`config.mk`:
```
export PLATFORM = asap7
export DESIGN_NAME = opb_register_simulink2ppc_coherent_flat
export DESIGN_NICKNAME = d
export VERILOG_FILES = /design/src/rtl/opb_register_simulink2ppc_coherent_if.sv /design/src/rtl/opb_register_simulink2ppc_coherent.sv /design/src/flat_wrapper.sv
export SDC_FILE = /design/constraint.sdc
export NUM_CORES = 1
export LEC_CHECK = 0
export ABC_AREA = 1
export BUFFER_PORTS_ARGS = -buffer_cell BUFx2_ASAP7_75t_R
export CAP_MARGIN = 40
export CELL_PAD_IN_SITES_DETAIL_PLACEMENT = 1
export CELL_PAD_IN_SITES_GLOBAL_PLACEMENT = 1
export CORE_MARGIN = 0.5
export CORE_UTILIZATION = 38
export CORNER = BC
export DETAILED_ROUTE_END_ITERATION = 16
export PLACE_DENSITY = 0.8
export SYNTH_ARGS = -nofsm -noshare
export SYNTH_HDL_FRONTEND = slang
export SYNTH_SLANG_ARGS = --single-unit
```
`constraint.sdc`:
```
# times in ps, capacitances in fF
create_clock -name OPB_Clk -period 160 [get_ports OPB_Clk]
set_clock_uncertainty 5 [all_clocks]
set_input_delay 8 -clock OPB_Clk [delete_from_list [all_inputs] [get_ports OPB_Clk]]
set_output_delay 8 -clock OPB_Clk [all_outputs]
set_load 5 [all_outputs]
```
`src/rtl/opb_register_simulink2ppc_coherent_if.sv`:
```
// OPB bus-side signals of the simulink2ppc coherent readback register.
// The master modport is used by the bus/testbench, the slave modport by the register.
interface opb_register_simulink2ppc_coherent_if;
    logic [0:31] OPB_ABus;
    logic [0:3]  OPB_BE;
    logic [0:31] OPB_DBus;
    logic        OPB_RNW;
    logic        OPB_select;
    logic        OPB_seqAddr;
    logic [0:31] Sl_DBus;
    logic        Sl_xferAck;
    logic        Sl_errAck;
    logic        Sl_retry;
    logic        Sl_toutSup;

    modport master (
        output OPB_ABus, OPB_BE, OPB_DBus, OPB_RNW, OPB_select, OPB_seqAddr,
        input  Sl_DBus, Sl_xferAck, Sl_errAck, Sl_retry, Sl_toutSup
    );

    modport slave (
        input  OPB_ABus, OPB_BE, OPB_DBus, OPB_RNW, OPB_select, OPB_seqAddr,
        output Sl_DBus, Sl_xferAck, Sl_errAck, Sl_retry, Sl_toutSup
    );
endinterface

```
`src/rtl/opb_register_simulink2ppc_coherent.sv`:
```
// Read-only OPB register exposing a user-written value of up to 64 bits; reading the
// low word snapshots the high word. Optional update counter: SIM2PPC_UPDATE_CNT_EN.
module opb_register_simulink2ppc_coherent #(
    parameter logic [31:0] C_BASEADDR   = 32'h01084100,
    parameter logic [31:0] C_HIGHADDR   = 32'h010841FF,
    parameter int unsigned C_OPB_AWIDTH = 32,
    parameter int unsigned C_OPB_DWIDTH = 32,
    parameter              C_FAMILY     = "virtex5",
    parameter int unsigned C_USER_WIDTH = 64
) (
    input  logic                    OPB_Clk,
    input  logic                    OPB_Rst,
    opb_register_simulink2ppc_coherent_if.slave opb,
    input  logic [C_USER_WIDTH-1:0] user_data_in,
    input  logic                    user_data_we
);

    typedef enum logic {
        ST_IDLE = 1'b0,
        ST_ACK  = 1'b1
    } bus_state_t;

    localparam int unsigned unused_family_len = $bits(C_FAMILY);

    bus_state_t              state;
    logic [63:0]             data_reg;
    logic [31:0]             shadow_hi;
    logic                    new_flag;
    logic [63:0]             user_ext;
    logic [C_OPB_AWIDTH-1:0] addr;
    logic [1:0]              word_off;
    logic                    in_range;
    logic                    hit;
    logic                    rd_lo;
    logic [C_OPB_DWIDTH-1:0] rd_word;
    logic                    unused_inputs;

`ifdef SIM2PPC_UPDATE_CNT_EN
    logic [31:0]             upd_cnt;
`endif

    assign addr          = opb.OPB_ABus;
    assign word_off      = opb.OPB_ABus[28:29];
    assign in_range      = (addr >= C_BASEADDR) && (addr <= C_HIGHADDR);
    assign hit           = opb.OPB_select && in_range && (state == ST_IDLE);
    assign rd_lo         = hit && opb.OPB_RNW && (word_off == 2'd0);
    assign unused_inputs = ^{opb.OPB_BE, opb.OPB_DBus, opb.OPB_seqAddr};

    assign opb.Sl_errAck  = 1'b0;
    assign opb.Sl_retry   = 1'b0;
    assign opb.Sl_toutSup = 1'b0;

    always_comb begin
        user_ext                     = '0;
        user_ext[C_USER_WIDTH-1:0]   = user_data_in;
    end

    always_comb begin
        rd_word = '0;
        unique case (word_off)
            2'd0: rd_word = data_reg[31:0];
            2'd1: rd_word = shadow_hi;
`ifdef SIM2PPC_UPDATE_CNT_EN
            2'd2: rd_word = upd_cnt;
`else
            2'd2: rd_word = '0;
`endif
            2'd3: rd_word = {31'b0, new_flag};
            default: rd_word = '0;
        endcase
    end

    // Capture and snapshot share an edge: the read sees the old pair, and a new capture
    // re-arms new_flag even when the same edge consumes it.
    always_ff @(posedge OPB_Clk) begin
        if (OPB_Rst) begin
            data_reg   <= '0;
            shadow_hi  <= '0;
            new_flag   <= 1'b0;
        end else begin
            if (user_data_we) begin
                data_reg <= user_ext;
            end
            if (rd_lo) begin
                shadow_hi <= data_reg[63:32];
            end
            if (user_data_we) begin
                new_flag <= 1'b1;
            end else if (rd_lo) begin
                new_flag <= 1'b0;
            end
        end
    end

`ifdef SIM2PPC_UPDATE_CNT_EN
    always_ff @(posedge OPB_Clk) begin
        if (OPB_Rst) begin
            upd_cnt <= '0;
        end else if (user_data_we) begin
            upd_cnt <= upd_cnt + 32'd1;
        end
    end
`endif

    // One-cycle ack; the ACK state blocks re-decode so a held select is acked every other cycle.
    always_ff @(posedge OPB_Clk) begin
        if (OPB_Rst) begin
            state          <= ST_IDLE;
            opb.Sl_xferAck <= 1'b0;
            opb.Sl_DBus    <= '0;
        end else begin
            unique case (state)
                ST_IDLE: begin
                    if (hit) begin
                        state          <= ST_ACK;
                        opb.Sl_xferAck <= 1'b1;
                        opb.Sl_DBus    <= opb.OPB_RNW ? rd_word : '0;
                    end else begin
                        opb.Sl_xferAck <= 1'b0;
                        opb.Sl_DBus    <= '0;
                    end
                end
                ST_ACK: begin
                    state          <= ST_IDLE;
                    opb.Sl_xferAck <= 1'b0;
                    opb.Sl_DBus    <= '0;
                end
                default: begin
                    state          <= ST_IDLE;
                    opb.Sl_xferAck <= 1'b0;
                    opb.Sl_DBus    <= '0;
                end
            endcase
        end
    end

endmodule

```
`src/flat_wrapper.sv`:
```
// flat-port wrapper written by rule: the top's interface ports become plain ports
module opb_register_simulink2ppc_coherent_flat 
#(
    parameter logic [31:0] C_BASEADDR   = 32'h01084100,
    parameter logic [31:0] C_HIGHADDR   = 32'h010841FF,
    parameter int unsigned C_OPB_AWIDTH = 32,
    parameter int unsigned C_OPB_DWIDTH = 32,
    parameter              C_FAMILY     = "       ",
    parameter int unsigned C_USER_WIDTH = 64
)
  (OPB_Clk, OPB_Rst, user_data_in, user_data_we, opb_OPB_ABus, opb_OPB_BE, opb_OPB_DBus, opb_OPB_RNW, opb_OPB_select, opb_OPB_seqAddr, opb_Sl_DBus, opb_Sl_xferAck, opb_Sl_errAck, opb_Sl_retry, opb_Sl_toutSup);
  opb_register_simulink2ppc_coherent_if opb_i ();
  input  logic OPB_Clk;
  input  logic OPB_Rst;
  input  logic [C_USER_WIDTH-1:0] user_data_in;
  input  logic user_data_we;
  input wire logic [$bits(opb_i.OPB_ABus)-1:0] opb_OPB_ABus;
  input wire logic [$bits(opb_i.OPB_BE)-1:0] opb_OPB_BE;
  input wire logic [$bits(opb_i.OPB_DBus)-1:0] opb_OPB_DBus;
  input wire logic [$bits(opb_i.OPB_RNW)-1:0] opb_OPB_RNW;
  input wire logic [$bits(opb_i.OPB_select)-1:0] opb_OPB_select;
  input wire logic [$bits(opb_i.OPB_seqAddr)-1:0] opb_OPB_seqAddr;
  output wire logic [$bits(opb_i.Sl_DBus)-1:0] opb_Sl_DBus;
  output wire logic [$bits(opb_i.Sl_xferAck)-1:0] opb_Sl_xferAck;
  output wire logic [$bits(opb_i.Sl_errAck)-1:0] opb_Sl_errAck;
  output wire logic [$bits(opb_i.Sl_retry)-1:0] opb_Sl_retry;
  output wire logic [$bits(opb_i.Sl_toutSup)-1:0] opb_Sl_toutSup;
  assign opb_i.OPB_ABus = opb_OPB_ABus;
  assign opb_i.OPB_BE = opb_OPB_BE;
  assign opb_i.OPB_DBus = opb_OPB_DBus;
  assign opb_i.OPB_RNW = opb_OPB_RNW;
  assign opb_i.OPB_select = opb_OPB_select;
  assign opb_i.OPB_seqAddr = opb_OPB_seqAddr;
  assign opb_Sl_DBus = opb_i.Sl_DBus;
  assign opb_Sl_xferAck = opb_i.Sl_xferAck;
  assign opb_Sl_errAck = opb_i.Sl_errAck;
  assign opb_Sl_retry = opb_i.Sl_retry;
  assign opb_Sl_toutSup = opb_i.Sl_toutSup;
  opb_register_simulink2ppc_coherent #(.C_BASEADDR(C_BASEADDR), .C_HIGHADDR(C_HIGHADDR), .C_OPB_AWIDTH(C_OPB_AWIDTH), .C_OPB_DWIDTH(C_OPB_DWIDTH), .C_FAMILY(C_FAMILY), .C_USER_WIDTH(C_USER_WIDTH)) u_core (.OPB_Clk(OPB_Clk), .OPB_Rst(OPB_Rst), .opb(opb_i), .user_data_in(user_data_in), .user_data_we(user_data_we));
endmodule
```
`asap7_excerpts/config.mk`:
```
# Some lines of asap7/config.mk
# A value set with ?= is a default, which the design's own settings replace.
export DONT_USE_CELLS          = *x1p*_ASAP7* *xp*_ASAP7*
export DONT_USE_CELLS          += SDF* ICG*
export IO_PLACER_H             ?= M4
export IO_PLACER_V             ?= M5
export MIN_ROUTING_LAYER       ?= M2
export MIN_CLK_ROUTING_LAYER   ?= M4
export MAX_ROUTING_LAYER       ?= M7
```
`asap7_excerpts/tech.lef`:
```
# Some lines of asap7/lef/asap7_tech_1x_201209.lef
LAYER M1
  TYPE ROUTING ;
  DIRECTION VERTICAL ;
  PITCH 0.036 ;
  WIDTH 0.018 ;
END M1
LAYER M2
  TYPE ROUTING ;
  DIRECTION HORIZONTAL ;
  WIDTH 0.018 ;
  PITCH 0.045 0.036 ;
END M2
LAYER M3
  TYPE ROUTING ;
  DIRECTION VERTICAL ;
  PITCH 0.036 ;
  WIDTH 0.018 ;
END M3
LAYER M4
  TYPE ROUTING ;
  DIRECTION HORIZONTAL ;
  PITCH 0.048 ;
  WIDTH 0.024 ;
END M4
LAYER M5
  TYPE ROUTING ;
  DIRECTION VERTICAL ;
  PITCH 0.048 ;
  WIDTH 0.024 ;
END M5
LAYER M6
  TYPE ROUTING ;
  DIRECTION HORIZONTAL ;
  PITCH 0.064 ;
  WIDTH 0.032 ;
END M6
LAYER M7
  TYPE ROUTING ;
  DIRECTION VERTICAL ;
  PITCH 0.064 ;
  WIDTH 0.032 ;
  TYPE ROUTING ;
  DIRECTION VERTICAL ;
END M7
# Some lines of asap7/lef/asap7sc7p5t_28_R_1x_220121a.lef
SITE asap7sc7p5t
  CLASS CORE ;
  SIZE 0.054 BY 0.270 ;
END asap7sc7p5t
```
`asap7_excerpts/setRC.tcl`:
```
# Some lines of asap7/setRC.tcl
# Resistance in kohm and capacitance in fF, per um of wire. Final timing uses extracted values instead.
set_layer_rc -layer M2 -resistance 4.62311E-02 -capacitance 1.84542E-01
set_layer_rc -layer M3 -resistance 3.63251E-02 -capacitance 1.53955E-01
set_layer_rc -layer M4 -resistance 2.03083E-02 -capacitance 1.89434E-01
set_layer_rc -layer M5 -resistance 1.93005E-02 -capacitance 1.71593E-01
set_layer_rc -layer M6 -resistance 1.18619E-02 -capacitance 1.76146E-01
set_layer_rc -layer M7 -resistance 1.25311E-02 -capacitance 1.47030E-01
set_wire_rc -signal -resistance 3.23151E-02 -capacitance 1.73323E-01
set_wire_rc -clock -resistance 5.13971E-02 -capacitance 1.44549E-01
```
`asap7_excerpts/cells.lib`:
```
/* Parts of the Liberty data used for synthesis and timing (excerpt, values as in the source).
   Cells: for some kinds of gate, the type with the most total area after synthesis of run 1. Some
   cells of the worst setup path after layout of run 1 are included. Some of that path's arcs have
   their delay table, with only the index points near the path's slews and loads. Units and nominal
   conditions, the same in each file, are given once. Other cells, attributes and tables are
   omitted. */
/* asap7/lib/NLDM/asap7sc7p5t_INVBUF_RVT_FF_nldm_220122.lib.gz */
library (asap7sc7p5t_INVBUF_RVT_FF_nldm_211120) {
  delay_model : table_lookup;
  capacitive_load_unit (1,ff);
  leakage_power_unit : "1pW";
  time_unit : "1ps";
  voltage_unit : "1V";
  nom_temperature : 0;
  nom_voltage : 0.77;
  operating_conditions (PVT_0P77V_0C) {
    process : 1;
    temperature : 0;
    voltage : 0.77;
  }
  lu_table_template (delay_template_7x7_x1) {
    variable_1 : input_net_transition;
    variable_2 : total_output_net_capacitance;
  }
  cell (BUFx6f_ASAP7_75t_R) {
    area : 0.1458;
    pin (Y) {
      direction : output;
      function : "A";
      max_capacitance : 184.32;
      timing () {
        related_pin : "A";
        timing_sense : positive_unate;
        timing_type : combinational;
        cell_rise (delay_template_7x7_x1) {
          index_1 ("40, 80");
          index_2 ("5.76, 11.52, 23.04");
          values ( \
            "20.5212, 23.5191, 28.9429", \
            "25.1298, 28.2278, 33.6601" \
          );
        }
      }
    }
    pin (A) {
      direction : input;
      capacitance : 1.33316;
    }
  }
  cell (INVx1_ASAP7_75t_R) {
    area : 0.04374;
    leakage_power () {
      value : 32.6162;
    }
    pin (Y) {
      direction : output;
      function : "!A";
      max_capacitance : 46.08;
    }
    pin (A) {
      direction : input;
      capacitance : 0.683716;
    }
  }
}
/* asap7/lib/NLDM/asap7sc7p5t_OA_RVT_FF_nldm_211120.lib.gz */
library (asap7sc7p5t_OA_RVT_FF_nldm_211120) {
  cell (OA21x2_ASAP7_75t_R) {
    area : 0.10206;
    leakage_power () {
      value : 118.393;
    }
    pin (Y) {
      direction : output;
      function : "(A1 * B) + (A2 * B)";
      max_capacitance : 92.16;
    }
    pin (A1) {
      direction : input;
      capacitance : 0.618357;
    }
    pin (A2) {
      direction : input;
      capacitance : 0.64849;
    }
    pin (B) {
      direction : input;
      capacitance : 0.636321;
    }
  }
}
/* asap7/lib/NLDM/asap7sc7p5t_SIMPLE_RVT_FF_nldm_211120.lib.gz */
library (asap7sc7p5t_SIMPLE_RVT_FF_nldm_250407) {
  lu_table_template (delay_template_7x7) {
    variable_1 : input_net_transition;
    variable_2 : total_output_net_capacitance;
  }
  cell (AND2x2_ASAP7_75t_R) {
    area : 0.08748;
    pin (Y) {
      direction : output;
      function : "(A * B)";
      max_capacitance : 92.16;
      timing () {
        related_pin : "A";
        timing_sense : positive_unate;
        timing_type : combinational;
        cell_rise (delay_template_7x7) {
          index_1 ("20, 40");
          index_2 ("1.44, 2.88");
          values ( \
            "17.3846, 19.9057", \
            "19.8962, 22.4671" \
          );
        }
      }
    }
    pin (A) {
      direction : input;
      capacitance : 0.565527;
    }
    pin (B) {
      direction : input;
      capacitance : 0.577011;
    }
  }
  cell (NAND3x1_ASAP7_75t_R) {
    area : 0.16038;
    pin (Y) {
      direction : output;
      function : "(!A) + (!B) + (!C)";
      max_capacitance : 46.08;
      timing () {
        related_pin : "A";
        timing_sense : negative_unate;
        timing_type : combinational;
        cell_rise (delay_template_7x7) {
          index_1 ("5, 10");
          index_2 ("1.44, 2.88");
          values ( \
            "9.28674, 13.3664", \
            "10.8343, 14.9172" \
          );
        }
      }
    }
    pin (A) {
      direction : input;
      capacitance : 1.42068;
    }
    pin (B) {
      direction : input;
      capacitance : 1.38196;
    }
    pin (C) {
      direction : input;
      capacitance : 1.33341;
    }
  }
  cell (NOR2x2_ASAP7_75t_R) {
    area : 0.1458;
    pin (Y) {
      direction : output;
      function : "(!A * !B)";
      max_capacitance : 92.16;
      timing () {
        related_pin : "A";
        timing_sense : negative_unate;
        timing_type : combinational;
        cell_fall (delay_template_7x7) {
          index_1 ("10, 20");
          index_2 ("1.44, 2.88");
          values ( \
            "8.44666, 10.2645", \
            "10.7156, 13.02" \
          );
        }
      }
    }
    pin (A) {
      direction : input;
      capacitance : 2.10831;
    }
    pin (B) {
      direction : input;
      capacitance : 2.22658;
    }
  }
}
/* asap7/lib/NLDM/asap7sc7p5t_SEQ_RVT_FF_nldm_220123.lib */
library (asap7sc7p5t_SEQ_RVT_FF_nldm_220123) {
  lu_table_template (delay_template_7x7) {
    variable_1 : input_net_transition;
    variable_2 : total_output_net_capacitance;
  }
  cell (DFFHQNx1_ASAP7_75t_R) {
    area : 0.2916;
    leakage_power () {
      value : 150.698;
    }
    pin (QN) {
      direction : output;
      function : "IQN";
      max_capacitance : 46.08;
      timing () {
        related_pin : "CLK";
        timing_sense : non_unate;
        timing_type : rising_edge;
        cell_fall (delay_template_7x7) {
          index_1 ("10, 20");
          index_2 ("0.72, 1.44, 2.88");
          values ( \
            "33.746, 37.3171, 43.095", \
            "36.461, 40.0331, 45.8049" \
          );
        }
      }
    }
    pin (CLK) {
      direction : input;
      capacitance : 0.52201;
    }
    pin (D) {
      direction : input;
      capacitance : 0.62135;
    }
    ff (IQN,IQNN) {
      clocked_on : "CLK";
      next_state : "!D";
    }
  }
}
```
* The excerpt's cells in the synthesized netlist of run 1
** Instances and area
- DFFHQNx1 :: count 130, area 37.908 µm²
- OA21x2 :: count 128, area 13.064 µm²
- INVx1 :: count 139, area 6.080 µm²
- NOR2x2 :: count 22, area 3.208 µm²
- AND2x2 :: count 34, area 2.974 µm²
- BUFx6f :: count 9, area 1.312 µm²
- NAND3x1 :: count 2, area 0.321 µm²
- types not in the excerpt (16) :: count 175, area 23.255 µm²
- all cells :: count 639, area 88.122 µm²

* Cell delays on the worst setup path of the routed design of run 1
Loads are pin plus wire capacitance. Wire resistance can move a delay away from a plain table lookup.
** Start of the path
- Path kind :: register -> register
- Launch clock arrival :: 64.0 ps
** Arc by arc
- DFFHQNx1 :: pins CLK to QN, edge in and out rise to fall, wire delay to the input 0.0 ps, input transition 11.9 ps, load capacitance 2.16 fF, cell delay 40.6 ps, arrival at the output 104.6 ps
- INVx3 :: pins A to Y, edge in and out fall to rise, wire delay to the input 0.2 ps, input transition 21.6 ps, load capacitance 3.06 fF, cell delay 9.8 ps, arrival at the output 114.6 ps
- NOR2x2 :: pins B to Y, edge in and out rise to fall, wire delay to the input 0.3 ps, input transition 12.1 ps, load capacitance 1.45 fF, cell delay 7.6 ps, arrival at the output 122.5 ps
- NAND3x1 :: pins A to Y, edge in and out fall to rise, wire delay to the input 0.1 ps, input transition 8.6 ps, load capacitance 2.28 fF, cell delay 12.7 ps, arrival at the output 135.3 ps
- NOR2x2 :: pins B to Y, edge in and out rise to fall, wire delay to the input 0.2 ps, input transition 23.4 ps, load capacitance 4.18 fF, cell delay 13.9 ps, arrival at the output 149.3 ps
- NAND3x2 :: pins A to Y, edge in and out fall to rise, wire delay to the input 0.3 ps, input transition 17.0 ps, load capacitance 11.22 fF, cell delay 24.2 ps, arrival at the output 173.9 ps
- BUFx6f :: pins A to Y, edge in and out rise to rise, wire delay to the input 2.6 ps, input transition 45.8 ps, load capacitance 15.65 fF, cell delay 25.3 ps, arrival at the output 201.8 ps
- AND2x2 :: pins A to Y, edge in and out rise to rise, wire delay to the input 1.5 ps, input transition 21.6 ps, load capacitance 2.27 fF, cell delay 18.9 ps, arrival at the output 222.2 ps
- NOR2x2 :: pins A to Y, edge in and out rise to fall, wire delay to the input 0.3 ps, input transition 11.3 ps, load capacitance 0.98 fF, cell delay 8.1 ps, arrival at the output 230.6 ps
** At the end point
- Arrival :: 230.7 ps
- Data required time :: 211.7 ps
- Path slack :: -19.0 ps

==> results of run 1 <==
==> worst max-delay path by stage <==
| stage | cells after the start | from | to |
|---|---|---|---|
| after floorplan | 8 | u_core.opb.Sl_xferAck | u_core.opb.Sl_DBus[11] |
| after global placement | 8 | u_core.opb.Sl_xferAck | u_core.opb.Sl_DBus[13] |
| after detailed placement | 8 | u_core.opb.Sl_xferAck | u_core.opb.Sl_DBus[14] |
| after CTS | 8 | u_core.opb.Sl_xferAck | u_core.opb.Sl_DBus[22] |
| after global routing | 8 | u_core.opb.Sl_xferAck | u_core.shadow_hi[22] |
| final | 8 | u_core.opb.Sl_xferAck | u_core.shadow_hi[22] |
==> metrics by stage <==
step / cell area (µm²) / util (%) / cells / hold slack [ps]
after floorplan: 88.7 / - / 641 / -2.27
after global placement: 100 / 43.6 / 864 / 14.0
after detailed placement: 100 / 43.6 / 864 / 15.1
after CTS: 120 / 52.1 / 1078 / -43.1
after global routing: 128 / 55.9 / 1192 / -1.21
final: 128 / 55.9 / 1192 / -1.17
==> cell families (layout without fill, tap and decap cells) <==
group | count (synthesis) | after routing
buf+inv | 188 | 627
flops | 130 | 130
other cells | 1 | 3
compound gates | 193 | 193
simple gates | 127 | 127
==> cells in the final DEF, fill, tap and decap left out, drive strengths merged <==
cell      n
OAI21    32
NOR3     33
OA21    128
INV     150
AND2     35
AOI221    1
AOI21     1
TIELO     3
NOR2     46
NAND2    10
BUF     477
AND3      1
DFFHQN  130
NAND3     2
AOI22    31
==> what timing repair did <==
action                                 4_1_cts  5_1_grt
pin swaps                                    1        6
endpoints found under the hold margin      107       98
gates cloned                                 0        1
gates resized for setup                      9       10
setup endpoints to repair                   66       66
hold buffers                               182      111
setup buffers                                0        3
==> critical path, delay by kind of cell (launching register included) <==
kind	cells	cell delay [ps]
flops	1	41
simple gates	6	85
buf+inv	2	35
==> power by group through the flow <==
| stage | registers (mW) | logic (mW) | clock network, mW |
|---|---|---|---|
| 5_1_grt | 1.28 | 0.532 | 1.54 |
| 4_1_cts | 1.28 | 0.442 | 1.50 |
| 3_3_place_gp | 1.32 | 0.335 | 0 |
| 2_1_floorplan | 1.32 | 0.258 | 0 |
| 3_5_place_dp | 1.32 | 0.337 | 0 |
| 6_report | 1.28 | 0.512 | 1.49 |
==> final cells by class <==
cell class,count,area [µm²]
clock buffer,24,5.18
clock inverter,8,0.685
fill,1652,101
inverter,142,6.33
multi-input combinational,320,40.0
sequential,130,37.9
tap,112,3.27
tie,3,0.131
timing repair buffer,453,34.8
==> layer usage <==
metal  vias up  routed length (µm)  GRT usage [%]
M5           0                  66           2.23
M4          88                 128           3.14
M2        3700                 830           19.2
M7           -                   0              0
M6           0                   0              0
M1        2836                   -              -
M3         274                1180           19.0
==> results.md, run 1 <==
* Status: finished, violations left
* Failing checks: hold timing, setup timing
* Mapped Area at between 80 and 90 µm²
* Via count at between 6k and 7k
* Ant diodes at 0
* Combinational Power Share at approximately 16%
* Die width at approximately 16 µm
* Post-synth top cells: INVx1, DFFHQNx1, OA21x2, AND2x2, BUFx2
* Max FO, Critical Path at 14
* Worst-margin pin slew at between 80 and 90 ps
* Ys flop type: DFFHQNx1
* WS Path Type: reg2reg
* CP most frequent cell: NOR2x2
* CP Data Required Time at between 200 and 250 ps
* P&R area growth vs syn at 45.6%
* Max reg flops at 64
* Synth top area cells: DFFHQNx1, OA21x2, INVx1
* Root Buffer: BUFx4
* Worst-Skew Late Latency at 64 ps
* R2R Setup Slk at -19 ps
* Post-synthesis simple-gate area fraction at 20.1%
* Minimum clock period at ~180 ps
* Routed length per instance at 1.85 µm
* Critical path's largest stage delay at 41 ps
* Register area share after synthesis at a little over two fifths
* Crit share post-route at 112%
* Hold path depth at 6
* CP Launch Type: register
* First-pass GRT wire length at a little over 3000 µm
* CTS Sinks at 130
* Main combinational cell family by area after synthesis: compound AO/OA/AOI/OAI gates
* Starting density of the core at between 30% and 40%
* Max stage delay cell, worst path: DFFHQNx1
* Vias per cell at about 5.8
* Syn. warnings at 1
* Number of global-route vias before repair at between 6k and 7k
* R2R Path End: u_core.shadow_hi[22]
* Seq pwr share at between 30% and 40%
* Post-DP HPWL at between 1000 and 1500 µm
* Unrepaired setup endpoints after global routing: yes
* Largest net degree at the start of global routing at 65
* Die area at 263 µm²
* Dominant cell type by area after synthesis: DFFHQNx1
* Min-Delay Endpoint: u_core.opb.Sl_DBus[31]
* Fraction of the mapped netlist area in compound gates at between 20% and 30%
* # nets final at approximately 1.2k
* Cts bufs inserted at 17
* Most common cell in the netlist: INVx1
* Max_cap viols at 0
* Distinct cells, synth at 23
* Initial DRC count at 60
* Hold_sp: opb_OPB_RNW
* Reg-to-reg startpoint: u_core.opb.Sl_xferAck
* Pre-CTS setup slack at -20.7 ps
* Drt drc at 0
* Clock Path Buffers at 2
* Critical Path AT at ~230 ps
* VDD IR max at around 7.7 mV
* Hold Fails Final Rpt at 6
* Mapped Cells at ~640
* TNS Setup at -917 ps
* PD cells at 25600 nW/µm²
* Tot Pwr at around 3.3 mW
* Post-synthesis xor/xnor area fraction at 0%
* Synth Area per Inst at 0.138 µm²
* Core box area at between 200 and 250 µm²
* Internal at ~2.5 mW
* Grt ovf at 0
* Ordered cell list for the critical path: INVx3 > NOR2x2 > NAND3x1 > NOR2x2 > NAND3x2 > BUFx6f > AND2x2 > NOR2x2
* Die Ht at about 16 µm
* CTS tree: done
* Max-slew headroom at 74.5%
* Clock transition at path regs at roughly 12 ps
* Total GRT Usage at 9.00%
* Routability cong. at roughly 0.53
* Layout cell share with drive strength beyond 1 at between 60% and 70%
* Clock power share at a little under half
* Worst reg-to-reg path cell count at 8
* DRT Pass-1 Iters at 2
* Adder-cell share of the synthesized area at 0%
* Fmax at ~5600 MHz
* Hold/Removal Path Class: in2reg
* Ys async rst share at 0%
* Final antenna-violating net count at 0
* PortBufs at ~130
* # rows at 56
* Max Slew Vio Count at 0
* Routed WL at about 2200 µm
* Setup violations, final at 66
* Psw at around 0.79 mW
* Leakage at slightly below 80 nW
* Sw Ratio at 24.1%
* Ports at ~170
* Fin worst setup slack at -19.0 ps
* Hold WS at -1.17 ps
* Top-area cell type share of the netlist area at between 40% and 50%
* H-tree depth at 4
* Post-synthesis register bit count at 130
* Crit. End Element: register
Power figures use the tool's default switching activity.
==> run 2: changes to the inputs <==
--- a/config.mk
+++ b/config.mk
@@ -14,7 +14,7 @@
 export CORE_UTILIZATION = 38
 export CORNER = BC
 export DETAILED_ROUTE_END_ITERATION = 16
-export PLACE_DENSITY = 0.8
+export PLACE_DENSITY_LB_ADDON = 0.15
 export SYNTH_ARGS = -nofsm -noshare
 export SYNTH_HDL_FRONTEND = slang
 export SYNTH_SLANG_ARGS = --single-unit
==> run 2 against run 1 <==
Compared with the run above:
- the flow finishes with violations (setup timing)
- sequential share of layout area increased by 0.13 points
- setup slack improved by 1.9 ps
- register-to-register slack improved by 2 ps
- utilization decreased by 0.25 points
- fmax increased by 1.1%
- sequential cell count unchanged
- routed wire length decreased by 9.0%
- largest power group unchanged
==> results.md, run 2 (same netlist as run 1, synthesis figures left out) <==
* Status: finished, violations left
* Failing checks: setup timing
* CTS Sinks at between 100 and 150
* Drt drc at 0
* Leakage at 78.0 nW
* Unrepaired setup endpoints after global routing: yes
* Cts bufs inserted at 17
* Die Ht at between 15 and 20 µm
* Max Slew Vio Count at 0
* Worst-Skew Late Latency at ~62 ps
* WL M3 at around 1000 µm
* Die width at ~16 µm
* CTS tree: done
* Tot Pwr at 3.49 mW
* Pre-CTS setup slack at -17.3 ps
* Most frequent cells in the layout: BUFx2, INVx1, DFFHQNx1
* Psw at 0.748 mW
* Routability cong. at 0.540
* Clock transition at path regs at between 10 and 15 ps
* Hold Fails Final Rpt at 0
* Vias per cell at approximately 5.6
* Die area at 263 µm²
* Worst-margin pin slew at approximately 80 ps
* First-pass GRT wire length at ~3000 µm
* Number of global-route vias before repair at 6614
* Setup violations, final at 66
* DRT Pass-1 Iters at 3
* Final antenna-violating net count at 0
* Routed length per instance at about 1.7 µm
* VDD IR max at ~8.4 mV
* Combinational Power Share at between 10% and 20%
* Clock Path Buffers at 2
* Via count at 6622
* Hold WS at just over 3 ps
* Placed cell areas at slightly below 100 µm²
* CP Data Required Time at between 200 and 250 ps
* Total GRT Usage at around 8.8%
* Sw Ratio at between 20 and 25%
* Crit. End Element: register
* Ant diodes at 0
* Critical Path AT at 229 ps
* TNS Setup at -659 ps
* Commonest non-fill, non-tap cell in the layout: BUFx2
* PortBufs at around 130
* H-tree depth at 4
* Seq pwr share at between 30% and 40%
* Hold/Removal Path Class: in2reg
* Fin worst setup slack at -17.1 ps
* Routed WL at 2010 µm
* P&R area growth vs syn at 44.9%
* CP Launch Type: register
* Starting density of the core at 38.4%
* Cell area after layout at ~130 µm²
* Dpl cells at 858
* Max_cap viols at 0
* Crit share post-route at 111%
* Post-DP HPWL at 1230 µm
* WS Path Type: reg2reg
* # nets final at roughly 1.2k
* PD cells at 27300 nW/µm²
* Fmax at approximately 5600 MHz
* Max reg flops at 64
* Clock power share at about half
* Final Util at between 50 and 60%
* Fin cells at roughly 1.2k
* Max-slew headroom at between 70% and 80%
* Max FO, Critical Path at 19
* Initial DRC count at 38
* Root Buffer: BUFx4
* Layout cell share with drive strength beyond 1 at around 64%
* Largest net degree at the start of global routing at 44
* Ports at between 150 and 200
* Core box area at about 230 µm²
* M4 WL at 111 µm
* # rows at 56
* Grt ovf at 0
* Minimum clock period at between 150 and 200 ps
* M2 WL at between 800 and 900 µm
* Internal at between 2 and 3 mW
## run 2: changes by cell type in the layout (fill, tap and decap cells not counted), sizes merged
cell,previous run,this run
BUF,477,468
INV,150,143
## run 2: final timing paths
kind / from / end / slack (ps) / cells past startpoint
min reg2reg: u_core.data_reg[44] / u_core.shadow_hi[12] / 41 / 3
max reg2reg: u_core.opb.Sl_xferAck / u_core.shadow_hi[16] / -17 / 8
max: u_core.opb.Sl_xferAck / u_core.shadow_hi[16] / -17 / 8
min: user_data_in[17] / u_core.data_reg[17] / 3 / 6
## run 2: power by group through the flow
stage / Combinational (mW) / Clock, mW / Sequential [mW]
3_5_place_dp: 0.338 / 0 / 1.32
2_1_floorplan: 0.258 / 0 / 1.32
6_report: 0.502 / 1.70 / 1.28
4_1_cts: 0.442 / 1.71 / 1.28
5_1_grt: 0.524 / 1.75 / 1.28
3_3_place_gp: 0.334 / 0 / 1.32
## run 2: critical path, stage by stage, from the launching register on
cell	delay, ps
DFFHQNx1	40
INVx3	10
NOR2x2	8
NAND3x1	13
NOR2x2	14
NAND3x2	21
BUFx6f	21
AND2x2	21
NOR2x2	8
## run 2: area by class of cell
cell class                 instances  area [µm²]
tie                                3       0.131
timing repair buffer             438        33.8
clock inverter                     1      0.0729
sequential                       130        37.9
clock buffer                      30        6.71
tap                              112        3.27
multi-input combinational        320        39.5
inverter                         142        6.34
fill                            1678         102
## run 2: per-layer routing
layer	GRT usage (%)	vias to the layer above	part of all wire (%)
M1	-	2802	-
M2	19.4	3521	42
M3	17.7	215	50
M4	3.38	82	5.5
M5	2.29	2	2.5
M6	0	0	0
M7	0	-	0
## run 2: what timing repair did
item,in CTS,in global routing
gates resized for setup,4,8
hold buffers,181,102
pin swaps,3,2
setup endpoints to repair,65,66
endpoints found under the hold margin,111,81
cloned,0,1
setup buffers,0,3
==> run 3: changes to the inputs <==
--- a/config.mk
+++ b/config.mk
@@ -5,13 +5,12 @@
 export SDC_FILE = /design/constraint.sdc
 export NUM_CORES = 1
 export LEC_CHECK = 0
-export ABC_AREA = 1
 export BUFFER_PORTS_ARGS = -buffer_cell BUFx2_ASAP7_75t_R
 export CAP_MARGIN = 40
 export CELL_PAD_IN_SITES_DETAIL_PLACEMENT = 1
 export CELL_PAD_IN_SITES_GLOBAL_PLACEMENT = 1
 export CORE_MARGIN = 0.5
-export CORE_UTILIZATION = 38
+export CORE_UTILIZATION = 37
 export CORNER = BC
 export DETAILED_ROUTE_END_ITERATION = 16
 export PLACE_DENSITY_LB_ADDON = 0.15
==> run 3 against run 2 <==
Compared with the run above:
- the flow still finishes with violations (setup timing)
- cell area down 5.5%
- clock power down 11%
- final cell count down 1.0%
- sequential share of layout area up 1.7 points
- synthesized cell count down 2.7%
- register-to-register slack worse by 18 ps
- sequential cell count unchanged
- non-clock buffer count up 9
- critical path type unchanged
- largest power group unchanged
==> results.md, run 3 <==
* Routed length per instance at around 1.6 µm
* Max_cap viols at 0
* Combinational Power Share at around 14%
* Leakage at 81.1 nW
* Mapped Cells at 622
* Setup violations, final at 66
* DRT Pass-1 Iters at 4
* Clock Path Buffers at 2
* Post-synthesis xor/xnor area fraction at 0%
* Routability cong. at roughly 0.53
* Post-synthesis register bit count at 130
* Worst setup startpoint: u_core.opb.Sl_xferAck
* Syn. warnings at 1
* Crit share post-route at 122%
* R2R Setup Slk at -35 ps
* Via count at 6632
* CTS tree: done
* CTS Sinks at between 100 and 150
* Number of global-route vias before repair at 6478
* Fin cells at approximately 1.2k
* Die width at between 15 and 20 µm
* P&R area growth vs syn at 49.4%
* Register area share after synthesis at roughly 47%
* Ant diodes at 0
* Ys async rst share at 0%
* Grt ovf at 0
* Starting density of the core at 37.7%
* Core box area at between 200 and 250 µm²
* Crit. End Element: register
* Max-slew headroom at 70.9%
* VDD IR max at roughly 7.5 mV
* R2R Path End: u_core.shadow_hi[18]
* Clock transition at path regs at between 10 and 15 ps
* Unrepaired setup endpoints after global routing: yes
* Clock power share at 46.8%
* Max FO, Critical Path at 18
* Max Slew Vio Count at 0
* Seq pwr share at between 30% and 40%
* Post-synthesis simple-gate area fraction at between 20% and 30%
* Most common cell in the netlist: DFFHQNx1
* Minimum clock period at between 150 and 200 ps
* Status: finished, violations left
* M2 Track Usage GR at a little under a fifth
* Fmax at 5130 MHz
* Dpl cells at 833
* Ys flop type: DFFHQNx1
* Mapped Area at about 81 µm²
* WS Path Type: reg2reg
* First-pass GRT wire length at roughly 2800 µm
* Die Ht at ~16 µm
* Worst reg-to-reg path cell count at 6
* Layout cell share with drive strength beyond 1 at 58.6%
* Worst-Skew Late Latency at 62 ps
* Ports at approximately 170
* Drt drc at 0
* Dominant cell type by area after synthesis: DFFHQNx1
* Internal at 2.52 mW
* CP Launch Type: register
* GR M3 Demand/Resource at between 10% and 20%
* PD cells at ~27000 nW/µm²
* Max reg flops at 64
* Busiest layer in global routing: M3
* Die area at ~250 µm²
* Fraction of the mapped netlist area in compound gates at around 18%
* Main combinational cell family by area after synthesis: simple AND/OR/NAND/NOR gates
* CP Data Required Time at around 200 ps
* Vias per cell at between 5 and 6
* # rows at 54
* Root Buffer: BUFx4
* Synth top area cells: DFFHQNx1, NAND2x1, OA21x2
* Distinct cells, synth at 20
* Reg-to-reg startpoint: u_core.opb.Sl_xferAck
* Total GRT Usage at between 8 and 9%
* Largest net degree at the start of global routing at 120
* Hold Fails Final Rpt at 0
* Top-area cell type share of the netlist area at approximately 47%
* Cts bufs inserted at 17
* Hold WS at roughly 1.3 ps
* PortBufs at ~130
* H-tree depth at 4
* Routed WL at 1870 µm
* Final antenna-violating net count at 0
* Failing checks: setup timing
* Fin worst setup slack at -35.1 ps
* Psw at ~0.71 mW
* Most frequent cells in the layout: BUFx2, DFFHQNx1, NAND2x1
* Critical Path AT at ~240 ps
* Adder-cell share of the synthesized area at 0%
* Pre-CTS setup slack at -42.0 ps
* Sw Ratio at between 20% and 30%
* Post-synth top cells: DFFHQNx1, NAND2x1, INVx1, NOR2x1, OA21x2
* # nets final at 1181
* Worst-margin pin slew at 93.1 ps
* Commonest non-fill, non-tap cell in the layout: BUFx2
* Tot Pwr at approximately 3.2 mW
* Synth Area per Inst at between 0.1 and 0.15 µm²
* M4 Use GR at 2.80%
* Post-DP HPWL at slightly above 1000 µm
* Initial DRC count at 120
* Worst Setup EP: u_core.shadow_hi[18]
* Hold/Removal Path Class: in2reg
-- run 3: cells by family after synthesis --
| group | count (synthesis) |
|---|---|
| simple gates | 245 |
| compound gates | 130 |
| flops | 130 |
| buf+inv | 116 |
| other cells | 1 |
-- run 3: worst max-delay path, stage by stage (launching register included) --
cell and delay (ps):
DFFHQNx1 40, INVx2 8, OR5x1 31, OR4x2 39, BUFx6f 22, OR3x1 25, OAI21x1 6
-- run 3: worst min path at each step --
stage                           from                endpoint  slack (ps)  depth (start not counted)
detailed placement  user_data_in[26]     u_core.data_reg[26]          29                          4
finish              user_data_in[18]     u_core.data_reg[18]           1                          7
global placement     user_data_in[8]      u_core.data_reg[8]          29                          4
CTS                 user_data_in[14]     u_core.data_reg[14]         -35                          4
floorplan                opb_OPB_RNW  u_core.opb.Sl_DBus[31]          15                          1
global route        user_data_in[19]     u_core.data_reg[19]         0.7                          7
-- run 3: repair_timing --
item	4_1_cts	5_1_grt
setup buffers	3	1
hold buffers	175	119
resized for setup	12	0
endpoints found under the hold margin	92	43
pin swaps	28	7
gates cloned	2	0
endpoints found under the setup margin	65	67
-- run 3: area by class of cell --
| cell class | instances | area (µm²) |
|---|---|---|
| fill | 1627 | 93.4 |
| sequential | 130 | 37.9 |
| multi-input combinational | 375 | 36.2 |
| timing repair buffer | 447 | 34.3 |
| clock buffer | 29 | 5.74 |
| tap | 108 | 3.15 |
| inverter | 69 | 3.03 |
| clock inverter | 3 | 0.248 |
| tie | 3 | 0.131 |
-- run 3: power groups by stage --
stage | Combinational [mW] | Sequential (mW) | Clock [mW]
2_1_floorplan | 0.190 | 1.32 | 0
3_3_place_gp | 0.264 | 1.32 | 0
3_5_place_dp | 0.267 | 1.32 | 0
4_1_cts | 0.367 | 1.28 | 1.52
5_1_grt | 0.457 | 1.29 | 1.56
6_report | 0.436 | 1.28 | 1.51
-- run 3: stage by stage --
stage | TNS (ps) | area (µm²) | util [%]
after floorplan | -1969 | 80.9 | -
after CTS | -1867 | 112 | 52.3
after global placement | -2216 | 92.3 | 43.1
after detailed placement | -2348 | 92.6 | 43.2
after global routing | -2258 | 121 | 56.4
final | -1920 | 121 | 56.4
-- run 3: layer usage --
layer / part of all wire (%) / routed length [µm] / vias to the layer above
M6: 0 / 0 / 0
M7: 0 / 0 / -
M5: 3.0 / 56 / 0
M3: 52 / 980 / 246
M2: 38 / 720 / 3485
M1: - / - / 2817
M4: 6.2 / 116 / 84
